### src/rtl/key_alu.sv
// Three debounced pushbuttons driving a small W-bit ALU: go executes the
// current mode's operation, clr holds the result at zero, mode cycles ADD/SUB/ACC/CNT.
module key_alu #(
    parameter int W   = 8,
    parameter int DEB = 4
) (
    input  logic           clk,
    input  logic           rst_n,
    input  logic           key_go,
    input  logic           key_clr,
    input  logic           key_mode,
    input  logic [2*W-1:0] sw,
    output logic [2*W-1:0] LEDR,
    output logic [W-1:0]   LEDG,
    output logic           ovf,
    output logic [1:0]     mode
);

    localparam int CW = (DEB > 1) ? $clog2(DEB) : 1;
    localparam int K_GO   = 0;
    localparam int K_CLR  = 1;
    localparam int K_MODE = 2;

    localparam logic [1:0] M_ADD = 2'd0;
    localparam logic [1:0] M_SUB = 2'd1;
    localparam logic [1:0] M_ACC = 2'd2;
    localparam logic [1:0] M_CNT = 2'd3;

    logic [2:0]          sync1_q, sync1_d;
    logic [2:0]          sync2_q, sync2_d;
    logic [2:0]          lvl_q, lvl_d;
    logic [2:0]          pulse_q, pulse_d;
    logic [2:0][CW-1:0]  cnt_q, cnt_d;
    logic [W-1:0]        ledg_q, ledg_d;
    logic                ovf_q, ovf_d;
    logic [1:0]          mode_q, mode_d;

    logic [W:0] a_ext, b_ext, add_r, sub_r, acc_r, inc_r;

    // Debounce: the counter only runs while the synchronised sample disagrees
    // with the accepted level; DEB disagreeing samples in a row flip the level.
    always_comb begin
        sync1_d = {key_mode, key_clr, key_go};
        sync2_d = sync1_q;
        lvl_d   = lvl_q;
        cnt_d   = '0;
        for (int k = 0; k < 3; k++) begin
            if (sync2_q[k] != lvl_q[k]) begin
                if (cnt_q[k] == CW'(DEB - 1)) begin
                    lvl_d[k] = sync2_q[k];
                end else begin
                    cnt_d[k] = cnt_q[k] + CW'(1);
                end
            end
        end
        pulse_d = lvl_q & ~lvl_d;
    end

    always_comb begin
        a_ext = {1'b0, sw[2*W-1:W]};
        b_ext = {1'b0, sw[W-1:0]};
        add_r = a_ext + b_ext;
        sub_r = a_ext - b_ext;
        acc_r = {1'b0, ledg_q} + a_ext;
        inc_r = {1'b0, ledg_q} + (W+1)'(1);

        ledg_d = ledg_q;
        ovf_d  = ovf_q;
        mode_d = mode_q;
        if (pulse_q[K_MODE]) begin
            mode_d = mode_q + 2'd1;
        end
        // The operation always uses the pre-advance mode_q.
        if (!lvl_q[K_CLR]) begin
            ledg_d = '0;
            ovf_d  = 1'b0;
        end else if (pulse_q[K_GO]) begin
            case (mode_q)
                M_ADD: begin ledg_d = add_r[W-1:0]; ovf_d = add_r[W];          end
                M_SUB: begin ledg_d = sub_r[W-1:0]; ovf_d = sub_r[W];          end
                M_ACC: begin ledg_d = acc_r[W-1:0]; ovf_d = ovf_q | acc_r[W];  end
                M_CNT: begin ledg_d = inc_r[W-1:0]; ovf_d = ovf_q | inc_r[W];  end
                default: begin ledg_d = ledg_q; ovf_d = ovf_q; end
            endcase
        end
    end

    always_ff @(posedge clk or negedge rst_n) begin
        if (!rst_n) begin
            sync1_q <= '1;
            sync2_q <= '1;
            lvl_q   <= '1;
            pulse_q <= '0;
            cnt_q   <= '0;
            ledg_q  <= '0;
            ovf_q   <= 1'b0;
            mode_q  <= M_ADD;
        end else begin
            sync1_q <= sync1_d;
            sync2_q <= sync2_d;
            lvl_q   <= lvl_d;
            pulse_q <= pulse_d;
            cnt_q   <= cnt_d;
            ledg_q  <= ledg_d;
            ovf_q   <= ovf_d;
            mode_q  <= mode_d;
        end
    end

    assign LEDR = sw;
    assign LEDG = ledg_q;
    assign ovf  = ovf_q;
    assign mode = mode_q;

endmodule

### config.mk
export PLATFORM = asap7
export DESIGN_NAME = key_alu
export DESIGN_NICKNAME = d
export VERILOG_FILES = /design/src/rtl/key_alu.sv
export SDC_FILE = /design/constraint.sdc
export NUM_CORES = 1
export LEC_CHECK = 0
export ABC_AREA = 0
export BUFFER_PORTS_ARGS = -buffer_cell BUFx4_ASAP7_75t_R
export CAP_MARGIN = 20
export CORE_UTILIZATION = 58
export CORNER = TC
export DETAILED_ROUTE_END_ITERATION = 6
export GPL_ROUTABILITY_DRIVEN = 0
export PLACE_DENSITY = 0.83
export RECOVER_POWER = 100
export SYNTH_ARGS = -nofsm -noshare
export SYNTH_HDL_FRONTEND = slang
export SYNTH_SLANG_ARGS = --single-unit
export TNS_END_PERCENT = 5
### constraint.sdc
# times in ps, capacitances in fF
create_clock -name clk -period 660 [get_ports clk]
set_input_delay 33 -clock clk [delete_from_list [all_inputs] [get_ports clk]]
set_output_delay 33 -clock clk [all_outputs]
set_load 1 [all_outputs]
; ---- Word-level counts from Yosys, hierarchy flattened
; Index checks and enable logic that the tools add are counted.
[word_totals]
elab_cells = 51
output_inout_bits = 27
ff_bits = 29
inputBits = 21
[op_classes]
n_reduce_logical = 1
addsub = 8
eq_ne = 10
bitwise = 4
n_mux = 18
[ops]
columns = cell, n
row1 = 8-bit one-hot mux with 4 select lines, 1
row2 = 8-bit by 8-bit adder with 9-bit output, 2
row3 = 8-bit two-way mux, 2
row4 = 2-bit two-way mux, 6
row5 = 2-bit equality test (second input constant), 5
row6 = 8-bit by 1-bit adder with 9-bit output (second input constant), 1
row7 = 8-bit by 8-bit subtractor with 9-bit output, 1
row8 = 2-bit by 1-bit adder with 2-bit output (second input constant), 4
row9 = 1-bit two-way mux, 8
row10 = 1-bit one-hot mux with 4 select lines, 1
row11 = 3-bit AND, 1
row12 = 1-bit inequality test, 3
row13 = 3-bit NOT, 1
row14 = 2-bit by 1-bit equality test with 1-bit output (second input constant), 1
row15 = 2-bit zero test, 1
row16 = 2-bit by 1-bit inequality test with 1-bit output (second input constant), 1
row17 = 1-bit bitwise OR, 2

; ---- Longest topological paths before layout
; Gate-level depths: netlist (run 1).
[logic_depth]
ltp_word = 5
depth_mapped = 11
ltp_nobuf = 11

; ---- Least setup slack after synthesis (run 1)
; Ideal clock, no wire load.
[synth_path]
path_type = register to register
start = register ledg_q[0] (netlist: LEDG[0])
end = register ledg_q[6] (netlist: LEDG[6])
n_path_buf = 0
arrival_ps = 327.4
stages_incl_launch_ff = 11
synth_period_minus_slack_ps = 347.2
path_slack_ps = 312.8
setup_time_ps = 19.8
required_ps = 640.2
cell_sequence = DFFASRHQNx1 INVx1 AND2x2 FAx1 INVx1 MAJx2 MAJx2 AO21x1 XOR2x2 AO21x1 OA211x2
[synth_between]
elab_chain_len = 4
word_cells_on_any_way = 5
classes_between = add/sub: 2 / mux: 3
[synth_lines]
columns = element, line_no
row1 = "start, declared", 34  ; logic [W-1:0] ledg_q, ledg_d;
row2 = "start signal, assigned", 104  ; ledg_q <= ledg_d;
row3 = 8-bit by 1-bit adder with 9-bit output or 8-bit by 8-bit adder with 9-bit output (tied branches), "65, 64"
row4 = 8-bit one-hot mux with 4 select lines *, 78  ; case (mode_q)
row5 = 8-bit two-way mux *, 77  ; end else if (pulse_q[K_GO]) begin
row6 = 8-bit two-way mux *, 74  ; if (!lvl_q[K_CLR]) begin
; Every way passes the cells marked *; elsewhere a longest branch is shown, timed or not. The select of a mux whose other input is x is not followed.
; A chain may end at the register's enable or synchronous reset.

; ---- Worst setup path after layout (run 1)
; Ends and elaborated chain as after synthesis.

==> results of run 1 <==
[worst paths after layout]
kind	startpoint	to	slack, ps	cells after the start
max in group asynchronous	rst_n	cnt_q[1]	564	4
min in group asynchronous	rst_n	pulse_q[2]	20	3
worst min-delay path	key_clr	sync1_q[1]	13	3
worst max register to register	LEDG[0]	LEDG[6]	286	10
worst max-delay path	LEDG[0]	LEDG[6]	286	10
worst min register to register	sync1_q[2]	sync2_q[2]	45	1
[flip-flops by register name, summed over array words and instances, names as in the netlist]
signal   cells
sync1_q      3
cnt_q        6
lvl_q        3
mode         2
ovf          1
LEDG         8
pulse_q      2
sync2_q      3
[area by class of cell]
class | count | area share
Clock buffer | 3 | 0.00503
Clock inverter | 1 | 0.00168
Inverter | 33 | 0.0336
Multi-Input combinational cell | 194 | 0.527
Sequential cell | 28 | 0.244
Tap cell | 58 | 0.0389
Tie cell | 28 | 0.0282
Timing Repair Buffer | 56 | 0.121
[synth_stat cells, drive strengths merged, types with 2 or more instances]
cell type | n | area (um2)
AND2 | 21 | 1.84
AND3 | 6 | 0.525
AND4 | 3 | 0.306
AO21 | 17 | 1.50
AO22 | 7 | 0.919
AO221 | 8 | 1.17
AO31 | 2 | 0.467
AO32 | 6 | 0.700
AOI21 | 3 | 0.350
BUF | 26 | 1.92
DFFASRHQN | 28 | 10.6
FA | 5 | 1.02
INV | 33 | 1.49
MAJ | 13 | 1.71
NAND2 | 16 | 1.40
NOR2 | 10 | 0.875
OA21 | 8 | 0.816
OA211 | 11 | 1.28
OA22 | 2 | 0.292
OAI21 | 5 | 0.583
OR2 | 3 | 0.262
OR3 | 12 | 1.05
XNOR2 | 21 | 3.38
XOR2 | 12 | 1.92
[where the power goes]
group / leakage, uW / internal (uW) / switching, uW / total (uW)
clock network: 0.000281 / 5.40 / 14.8 / 20.2
logic: 0.0274 / 66.6 / 49.3 / 116
registers: 0.00450 / 54.9 / 17.4 / 72.3
total: 0.0322 / 127 / 81.4 / 208
[layer usage]
metal	vias to the layer above	part of all wire
M1	1031	-
M2	1523	0.35
M3	158	0.52
M4	32	0.097
M5	0	0.030
M6	0	0
M7	-	0
[metrics by stage]
stage               utilization  std cells  area, um2  hold WS, ps  power (uW)
finish                    0.699        401       43.4         13.4         208
global route              0.699        401       43.4         9.67         217
CTS                       0.702        401       43.7         12.8         209
detailed placement        0.687        388       42.7         45.6         189
global placement          0.687        388       42.7         45.5         187
floorplan                     -        309       38.1         6.33         166
[critical path, delay by kind of cell (launching register included)]
| family | cells | cell delay, ps |
|---|---|---|
| fa+ha+maj | 3 | 91 |
| flops | 1 | 80 |
| compound gates | 3 | 71 |
| buf+inv | 2 | 51 |
| xor+xnor | 1 | 34 |
| simple gates | 1 | 32 |
[cells by family (layout without fill, tap and decap cells)]
| logic type | after synthesis | in the layout | share of synthesized area |
|---|---|---|---|
| and+or+nand+nor | 71 | 71 | 0.169 |
| xor gates and xnor gates | 33 | 33 | 0.144 |
| AOI/OAI and AO/OA | 72 | 72 | 0.233 |
| other | 1 | 28 | 0.00118 |
| adders and majority gates | 18 | 18 | 0.0738 |
| DFF | 28 | 28 | 0.287 |
| buffers and inverters | 59 | 93 | 0.0923 |
==> results.ini, run 1 <==
[worst_setup_path]
crit_path_cell_trace = INVx1 -> AND2x2 -> FAx1 -> INVx1 -> MAJx2 -> MAJx2 -> AO21x1 -> XOR2x2 -> AO21x1 -> OA211x2
worst_path_max_delay_cell = DFFASRHQNx1_ASAP7_75t_R
cp_data_arrival_time_ps = 412
cp-end-kind = register
critical_path.max_fanout = 7
criticalPathCategory = register to register
critical_path_start_type = register
required_ps = 698
crit_path_max_incr_delay_ps = 80

[timing]
final-max-slew-violation-count = 0
finalCritPeriodShare = 0.567
report.final.hold_viol_count = 0
final.setup_skew_ps = 6.31
highest_clock_rate_mhz = 2670
tightest_slew_ps = 119
finalSetupViolations = 0
layout_min_cycle_time_ps = 374
setup_ws_ps = 286
setup_repair_after_global_routing_missed_its_margin = no
finalSetupTns_ps = 0
worst_slew_slack_as_a_fraction_of_its_limit = 0.627

[floorplanning]
die_y_um = 9.98
floorplan.die.width_um = 9.98
floorplan.die_area_um2 = 99.6
core_area_um2 = 62.2
io_pins = 48
floorplan.initialDensity = 0.595
num_rows = 29

[routing]
drtPass1Iterations = 4
wl_m3_um = 358
viasPerCell = 6.84
drt_iter0_drc = 92
wl_m2_um = 246
drt_drc = 0
totalWireLength_um = 693
detail-route-antenna-nets = 0
dr_wl_m4_um = 67
wl_per_cell_um = 1.73
route.vias.total = 2744

[synthesis]
yosys_most_used_dff = DFFASRHQNx1_ASAP7_75t_R
postSynthCellCount = 282
synth.avg_cell_area_um2 = 0.131
synthesized_flop_and_latch_total = 28
synth_cell_type_count = 32
synth.cell_area_um2 = 37.0
register_area_share_after_synthesis = 0.287
async_reset_ff_frac = 1.00
synth.yosys.warnings = 1

[clocking]
clock_sinks = 28
h-tree-depth = 1
clk-insertion-delay-late_ps = 53
clk_pin_slew_worst_paths_ps = 47
clock_path_buffers = 2
cts_hold_repair.buffers = 9
numCtsBuffers = 3
clockRootBuffer = BUFx2_ASAP7_75t_R
cts-resized-gates = 0
tritoncts = built
postCtsSetupRepairBufs = 0

[final_layout]
mostFrequentLayoutCells = 41 x BUFx4_ASAP7_75t_R, 32 x INVx1_ASAP7_75t_R, 28 x DFFASRHQNx1_ASAP7_75t_R, 28 x TIEHIx1_ASAP7_75t_R, 21 x AND2x2_ASAP7_75t_R
layout-area-overhead-vs-synth_pct = 17.6
multiInputGateArea_um2 = 22.9
seqCellArea_um2 = 10.6
number_of_filler_cells_placed_in_the_layout = 342
final_common_cell = BUFx4_ASAP7_75t_R
layout-drive-gt1-share = 0.449
fin_nets = 370
n_antenna_cell = 0

[place]
dp_worst_setup_slack_ps = 295
numPortBuffers = 47
dp_hpwl_um = 558

[worst_hold_path]
holdCritPathClass = input pin to register

[power]
cellPowerDensity_nw_per_um2 = 4800
cell_leakage_power_uw = 0.0322
vdd.ir_drop.worst_uv = 1460

[global_route]
global_route.usage.m4 = 0.0247
grt_max_degree = 25
gr-usage-m3 = 0.190
grt_first_pass_wirelength_um = 1160
grt.total_usage = 0.0884
peak_usage_layer_in_the_global_routing_report = M2
grt_util_m2 = 0.194
grt_pass1_vias = 2624
grt_overflow_total = 0

[run]
max_cap_viol = 0

[run_status]
run_status = completed

Note: power is estimated with default switching activity, not from simulation.
==> run 2: changes to the inputs <==
--- a/config.mk
+++ b/config.mk
@@ -8,11 +8,11 @@
 export ABC_AREA = 0
 export BUFFER_PORTS_ARGS = -buffer_cell BUFx4_ASAP7_75t_R
 export CAP_MARGIN = 20
-export CORE_UTILIZATION = 58
+export CORE_UTILIZATION = 52
 export CORNER = TC
 export DETAILED_ROUTE_END_ITERATION = 6
 export GPL_ROUTABILITY_DRIVEN = 0
-export PLACE_DENSITY = 0.83
+export PLACE_DENSITY = 0.79
 export RECOVER_POWER = 100
 export SYNTH_ARGS = -nofsm -noshare
 export SYNTH_HDL_FRONTEND = slang
==> constraint.sdc (replaced) <==
# times in ps, capacitances in fF
create_clock -name clk -period 340 [get_ports clk]
set_input_delay 17 -clock clk [delete_from_list [all_inputs] [get_ports clk]]
set_output_delay 17 -clock clk [all_outputs]
set_load 1 [all_outputs]
==> results.ini, run 2 (synthesized netlist as in run 1, its figures left out) <==
[final_layout]
fin_nets = 387  ; +4.6%
final_common_cell = BUFx4_ASAP7_75t_R
mostFrequentLayoutCells = 43 x BUFx4_ASAP7_75t_R, 30 x INVx1_ASAP7_75t_R, 28 x DFFASRHQNx1_ASAP7_75t_R, 28 x TIEHIx1_ASAP7_75t_R, 24 x BUFx2_ASAP7_75t_R
final_area_um2 = 45.0  ; +3.5%
layout-drive-gt1-share = 0.481  ; +0.0316
largest_reg_flops = 8  ; unchanged
n_antenna_cell = 0  ; unchanged
layout-area-overhead-vs-synth_pct = 21.7

[floorplanning]
core_area_um2 = 67.8  ; +9.1%
num_rows = 30  ; +3.4%
floorplan.die_area_um2 = 109  ; +9.2%
die_y_um = 10.4  ; +4.5%
floorplan.initialDensity = 0.545  ; -0.0495
io_pins = 48  ; unchanged
floorplan.die.width_um = 10.4  ; +4.5%

[worst_setup_path]
worstSetupPathDepth = 8  ; -2
rr_endpoint = ovf
buffer_and_inverter_count_on_the_worst_path = 1  ; -1
timing.reg2reg.setup_slack_ps = 11  ; -275 ps
cp_data_arrival_time_ps = 368  ; -44 ps
critical_path_start = LEDG[0]
critical_path_start_type = register
required_ps = 379  ; -319 ps
worstRegToRegCells = 8  ; -2
criticalPathCategory = register to register
cp-end-kind = register
crit_path_max_incr_delay_ps = 74  ; -5 ps
setup.worst_path.end = ovf
critical_path.max_fanout = 4  ; -3
worst_path_dominant_cell_family = simple AND/OR/NAND/NOR gates
crit_path_cell_trace = BUFx3 -> OR3x1 -> OR3x1 -> OR3x1 -> OR3x1 -> NAND2x1 -> AO221x1 -> OA211x2
r2r_start = LEDG[0]
worst_path_max_delay_cell = DFFASRHQNx1_ASAP7_75t_R
cpMostUsedCell = OR3x1_ASAP7_75t_R

[timing]
finalCritPeriodShare = 0.967  ; +0.401
layout_min_cycle_time_ps = 329  ; -45.3 ps
finalSetupTns_ps = 0  ; unchanged
worst_hold_slack_ps = 10.9  ; -2.49 ps
highest_clock_rate_mhz = 3040  ; +14%
final-max-slew-violation-count = 0  ; unchanged
setup_repair_after_global_routing_missed_its_margin = no
final.setup_skew_ps = 6.69  ; +0.383 ps
report.final.hold_viol_count = 0  ; unchanged
finalSetupViolations = 0  ; unchanged
worst_slew_slack_as_a_fraction_of_its_limit = 0.557  ; -0.0702
tightest_slew_ps = 142  ; +22.5 ps

[clocking]
postCtsSetupRepairBufs = 0  ; unchanged
cts-resized-gates = 0  ; unchanged
clk_pin_slew_worst_paths_ps = 49  ; +2 ps
clockRootBuffer = BUFx2_ASAP7_75t_R
h-tree-depth = 1  ; unchanged
cts_hold_repair.buffers = 11  ; +2
tritoncts = built
clk-insertion-delay-late_ps = 53  ; about the same
clock_sinks = 28  ; unchanged
numCtsBuffers = 3  ; unchanged
clock_path_buffers = 2  ; unchanged

[routing]
drtPass1Iterations = 4  ; unchanged
wl_m2_um = 257  ; +4.5%
viasPerCell = 6.68  ; -2.4%
dr_wl_m4_um = 74  ; +10%
drt_drc = 0  ; unchanged
wl_m3_um = 363  ; +1.4%
route.vias.total = 2804  ; +2.2%
topRoutingLayerUsed = M5
drt_iter0_drc = 61  ; -34%
totalWireLength_um = 720  ; +3.9%
detail-route-antenna-nets = 0  ; unchanged
wl_per_cell_um = 1.71  ; -0.80%

[place]
placedInstanceArea_um2 = 44.1  ; +3.2%
numPortBuffers = 47  ; unchanged
dp_hpwl_um = 581  ; +4.1%

[global_route]
grt_pass1_vias = 2654  ; +1.1%
grt_first_pass_wirelength_um = 1200  ; +3.5%
grt_max_degree = 29  ; +16%
grt_overflow_total = 0  ; unchanged
grt.total_usage = 0.0826  ; -0.00584

[power]
cellPowerDensity_nw_per_um2 = 9170  ; +91%
cell_leakage_power_uw = 0.0345  ; +7.2%
vdd.ir_drop.worst_uv = 2290  ; +58%

[worst_hold_path]
holdCritPathClass = input pin to asynchronous set/reset pin

[run]
max_cap_viol = 0  ; unchanged

[run_status]
run_status = completed

==> run 2: cell count changes in the layout (fill, tap and decap cells not counted) <==
cell	previous run	this run
BUFx4_ASAP7_75t_R	41	43
INVx1_ASAP7_75t_R	32	30
BUFx3_ASAP7_75t_R	0	9
INVx2_ASAP7_75t_R	1	3
BUFx2_ASAP7_75t_R	18	24
==> run 2: worst min-delay path by stage <==
stage / start / end
global route: rst_n / cnt_q[0]
global placement: key_go / sync1_q[0]
detailed placement: key_go / sync1_q[0]
finish: rst_n / cnt_q[0]
floorplan: rst_n / lvl_q[0]
CTS: key_mode / sync1_q[2]
==> run 2: worst min-delay path, stage by stage <==
cell and delay [ps]:
BUFx2_ASAP7_75t_R 13, BUFx4_ASAP7_75t_R 21, BUFx2_ASAP7_75t_R 57
==> run 2: through the flow <==
step | util | cells | total power, uW | setup WS [ps]
after floorplan | - | 309 | 322 | 2.61
after global placement | 0.650 | 405 | 372 | 5.41
after detailed placement | 0.650 | 405 | 375 | 0.529
after CTS | 0.666 | 420 | 415 | 11.4
after global routing | 0.663 | 420 | 429 | 4.44
final | 0.663 | 420 | 412 | 11.1
==> run 2: layout make-up <==
class / instances / area (um2)
tie: 28 / 1.22
inverter: 33 / 1.49
multi-input combinational: 194 / 22.9
fill: 387 / 22.8
clock buffer: 3 / 0.219
tap: 60 / 1.75
timing repair buffer: 73 / 6.71
sequential: 28 / 10.6
clock inverter: 1 / 0.0729
==> run 2: per-layer routing <==
layer  vias to the layer above  global-route usage
M6                           0                   0
M5                           0              0.0211
M3                         174               0.170
M2                        1533               0.189
M1                        1065                   -
M4                          32              0.0200
M7                           -                   0
==> run 2: report_power, final <==
group          internal (uW)  switching (uW)  total, uW
Sequential               107            22.4        129
Combinational            135             108        244
Clock                   10.5            29.3       39.8
==> run 3: changes to the inputs <==
--- a/config.mk
+++ b/config.mk
@@ -8,6 +8,7 @@
 export ABC_AREA = 0
 export BUFFER_PORTS_ARGS = -buffer_cell BUFx4_ASAP7_75t_R
 export CAP_MARGIN = 20
+export CORE_ASPECT_RATIO = 0.5
 export CORE_UTILIZATION = 52
 export CORNER = TC
 export DETAILED_ROUTE_END_ITERATION = 6
==> results.ini, run 3 (synthesized netlist as in run 1, its figures left out) <==
[run_status]
run_status = completed

[timing]
worst_slew_slack_as_a_fraction_of_its_limit = 0.543  ; -0.0142
highest_clock_rate_mhz = 3010  ; -0.96%
finalSetupViolations = 0  ; unchanged
final-max-slew-violation-count = 0  ; unchanged
finalSetupTns_ps = 0  ; unchanged
report.final.hold_viol_count = 0  ; unchanged
tightest_slew_ps = 146  ; +4.53 ps
setup_repair_after_global_routing_missed_its_margin = no
setup_ws_ps = 7.85  ; -3.20 ps
layout_min_cycle_time_ps = 332  ; +3.20 ps
finalCritPeriodShare = 0.977  ; +0.00942
final.setup_skew_ps = 4.26  ; -2.43 ps

[clocking]
clockRootBuffer = BUFx4_ASAP7_75t_R
postCtsSetupRepairBufs = 0  ; unchanged
clock_sinks = 28  ; unchanged
tritoncts = built
clk-insertion-delay-late_ps = 57  ; +3 ps
clk_pin_slew_worst_paths_ps = 30  ; -19 ps
numCtsBuffers = 3  ; unchanged
h-tree-depth = 1  ; unchanged
clock_path_buffers = 2  ; unchanged

[final_layout]
number_of_filler_cells_placed_in_the_layout = 363  ; -6.2%
mostFrequentLayoutCells = 46 x BUFx4_ASAP7_75t_R, 29 x INVx1_ASAP7_75t_R, 28 x DFFASRHQNx1_ASAP7_75t_R, 28 x TIEHIx1_ASAP7_75t_R, 22 x BUFx2_ASAP7_75t_R
layout.cells.non_filler = 400  ; -4.8%
n_antenna_cell = 0  ; unchanged
layout-drive-gt1-share = 0.480  ; about the same
final_common_cell = BUFx4_ASAP7_75t_R
final_util = 0.658  ; -0.00478
final_area_um2 = 44.4  ; -1.4%
fin_nets = 385  ; -0.52%
largest_reg_flops = 8  ; unchanged
layout-area-overhead-vs-synth_pct = 20.0

[global_route]
grt_first_pass_wirelength_um = 1200  ; +0.67%
grt_overflow_total = 0  ; unchanged
grt_pass1_vias = 2725  ; +2.7%
grt.total_usage = 0.0844  ; +0.00182
grt_max_degree = 29  ; unchanged

[floorplanning]
core_area_um2 = 67.4  ; -0.65%
io_pins = 48  ; unchanged
floorplan.initialDensity = 0.549  ; +0.00354
floorplan.die.width_um = 13.9  ; +33%
num_rows = 21  ; -30%
floorplan.die_area_um2 = 111  ; +1.9%
die_y_um = 7.96  ; -24%

[worst_setup_path]
required_ps = 381  ; about the same
criticalPathCategory = register to register
critical_path.max_fanout = 3  ; -1
cp_data_arrival_time_ps = 373  ; +5 ps
critical_path_start_type = register
cp-end-kind = register

[place]
place_inst = 385  ; -4.9%
placedInstanceArea_um2 = 43.4  ; -1.6%
numPortBuffers = 47  ; unchanged
dp_worst_setup_slack_ps = 3.19  ; +2.66 ps
dp_hpwl_um = 590  ; +1.6%

[routing]
wl_m3_um = 371  ; +2.2%
route.vias.total = 2828  ; +0.86%
wl_m2_um = 258  ; +0.39%
dr_wl_m4_um = 66  ; -11%
drt_drc = 0  ; unchanged
drt_iter0_drc = 63  ; +3.3%
totalWireLength_um = 726  ; +0.83%
viasPerCell = 7.07  ; +5.9%
detail-route-antenna-nets = 0  ; unchanged
wl_per_cell_um = 1.82  ; +5.9%
drtPass1Iterations = 3  ; -1

[power]
cellPowerDensity_nw_per_um2 = 9480  ; +3.4%
vdd.ir_drop.worst_uv = 4110  ; +79%
cell_leakage_power_uw = 0.0342  ; -0.76%

[worst_hold_path]
holdCritPathClass = input pin to asynchronous set/reset pin

[run]
max_cap_viol = 0  ; unchanged

==> run 3: cell type report <==
cell class                      count  area, um2  area share
Multi-Input combinational cell    194       22.9       0.516
Sequential cell                    28       10.6       0.239
Timing Repair Buffer               71       6.52       0.147
Inverter                           33       1.50      0.0339
Tap cell                           42       1.22      0.0276
Tie cell                           28       1.22      0.0276
Clock buffer                        3      0.306     0.00690
Clock inverter                      1     0.0729     0.00164
==> run 3: worst paths after layout <==
path	slack (ps)	start	depth (start not counted)	endpoint
max reg2reg	8	LEDG[0]	10	LEDG[6]
min reg2reg	46	sync1_q[0]	1	sync2_q[0]
min in group clk	15	key_go	4	sync1_q[0]
max in group asynchronous	252	rst_n	3	sync2_q[1]
max	8	LEDG[0]	10	LEDG[6]
min	10	rst_n	3	LEDG[7]
==> run 3: critical path, stage by stage (launching register included) <==
cell	delay (ps)
DFFASRHQNx1_ASAP7_75t_R	72
INVx2_ASAP7_75t_R	12
AND2x2_ASAP7_75t_R	22
FAx1_ASAP7_75t_R	28
INVx1_ASAP7_75t_R	16
MAJx2_ASAP7_75t_R	30
MAJx2_ASAP7_75t_R	32
AO21x1_ASAP7_75t_R	28
XOR2x2_ASAP7_75t_R	34
AO21x1_ASAP7_75t_R	18
OA211x2_ASAP7_75t_R	25
==> run 3: metrics by stage <==
step | hold WS, ps | power, uW
floorplan | -9.67 | 322
finish | 10.3 | 421
global placement | 29.5 | 369
global route | 11.8 | 436
CTS | 13.6 | 423
detailed placement | 29.5 | 374
==> run 3: timing repair <==
item,4_1_cts,5_1_grt
resized for setup,0,0
hold buffers,11,0
hold endpoints to repair,31,0
setup endpoints to repair,0,0
==> run 3: power breakdown <==
| group | switching, uW | internal (uW) | total (uW) |
|---|---|---|---|
| Combinational | 108 | 135 | 243 |
| Clock | 30.5 | 17.4 | 47.9 |
| Sequential | 22.9 | 107 | 130 |
==> run 3: metal layers <==
metal,up-vias,share of wire,track usage
M7,-,0,0
M6,0,0,0
M5,0,0.040,0.0221
M4,42,0.091,0.0235
M3,189,0.51,0.187
M2,1536,0.36,0.177
M1,1061,-,-
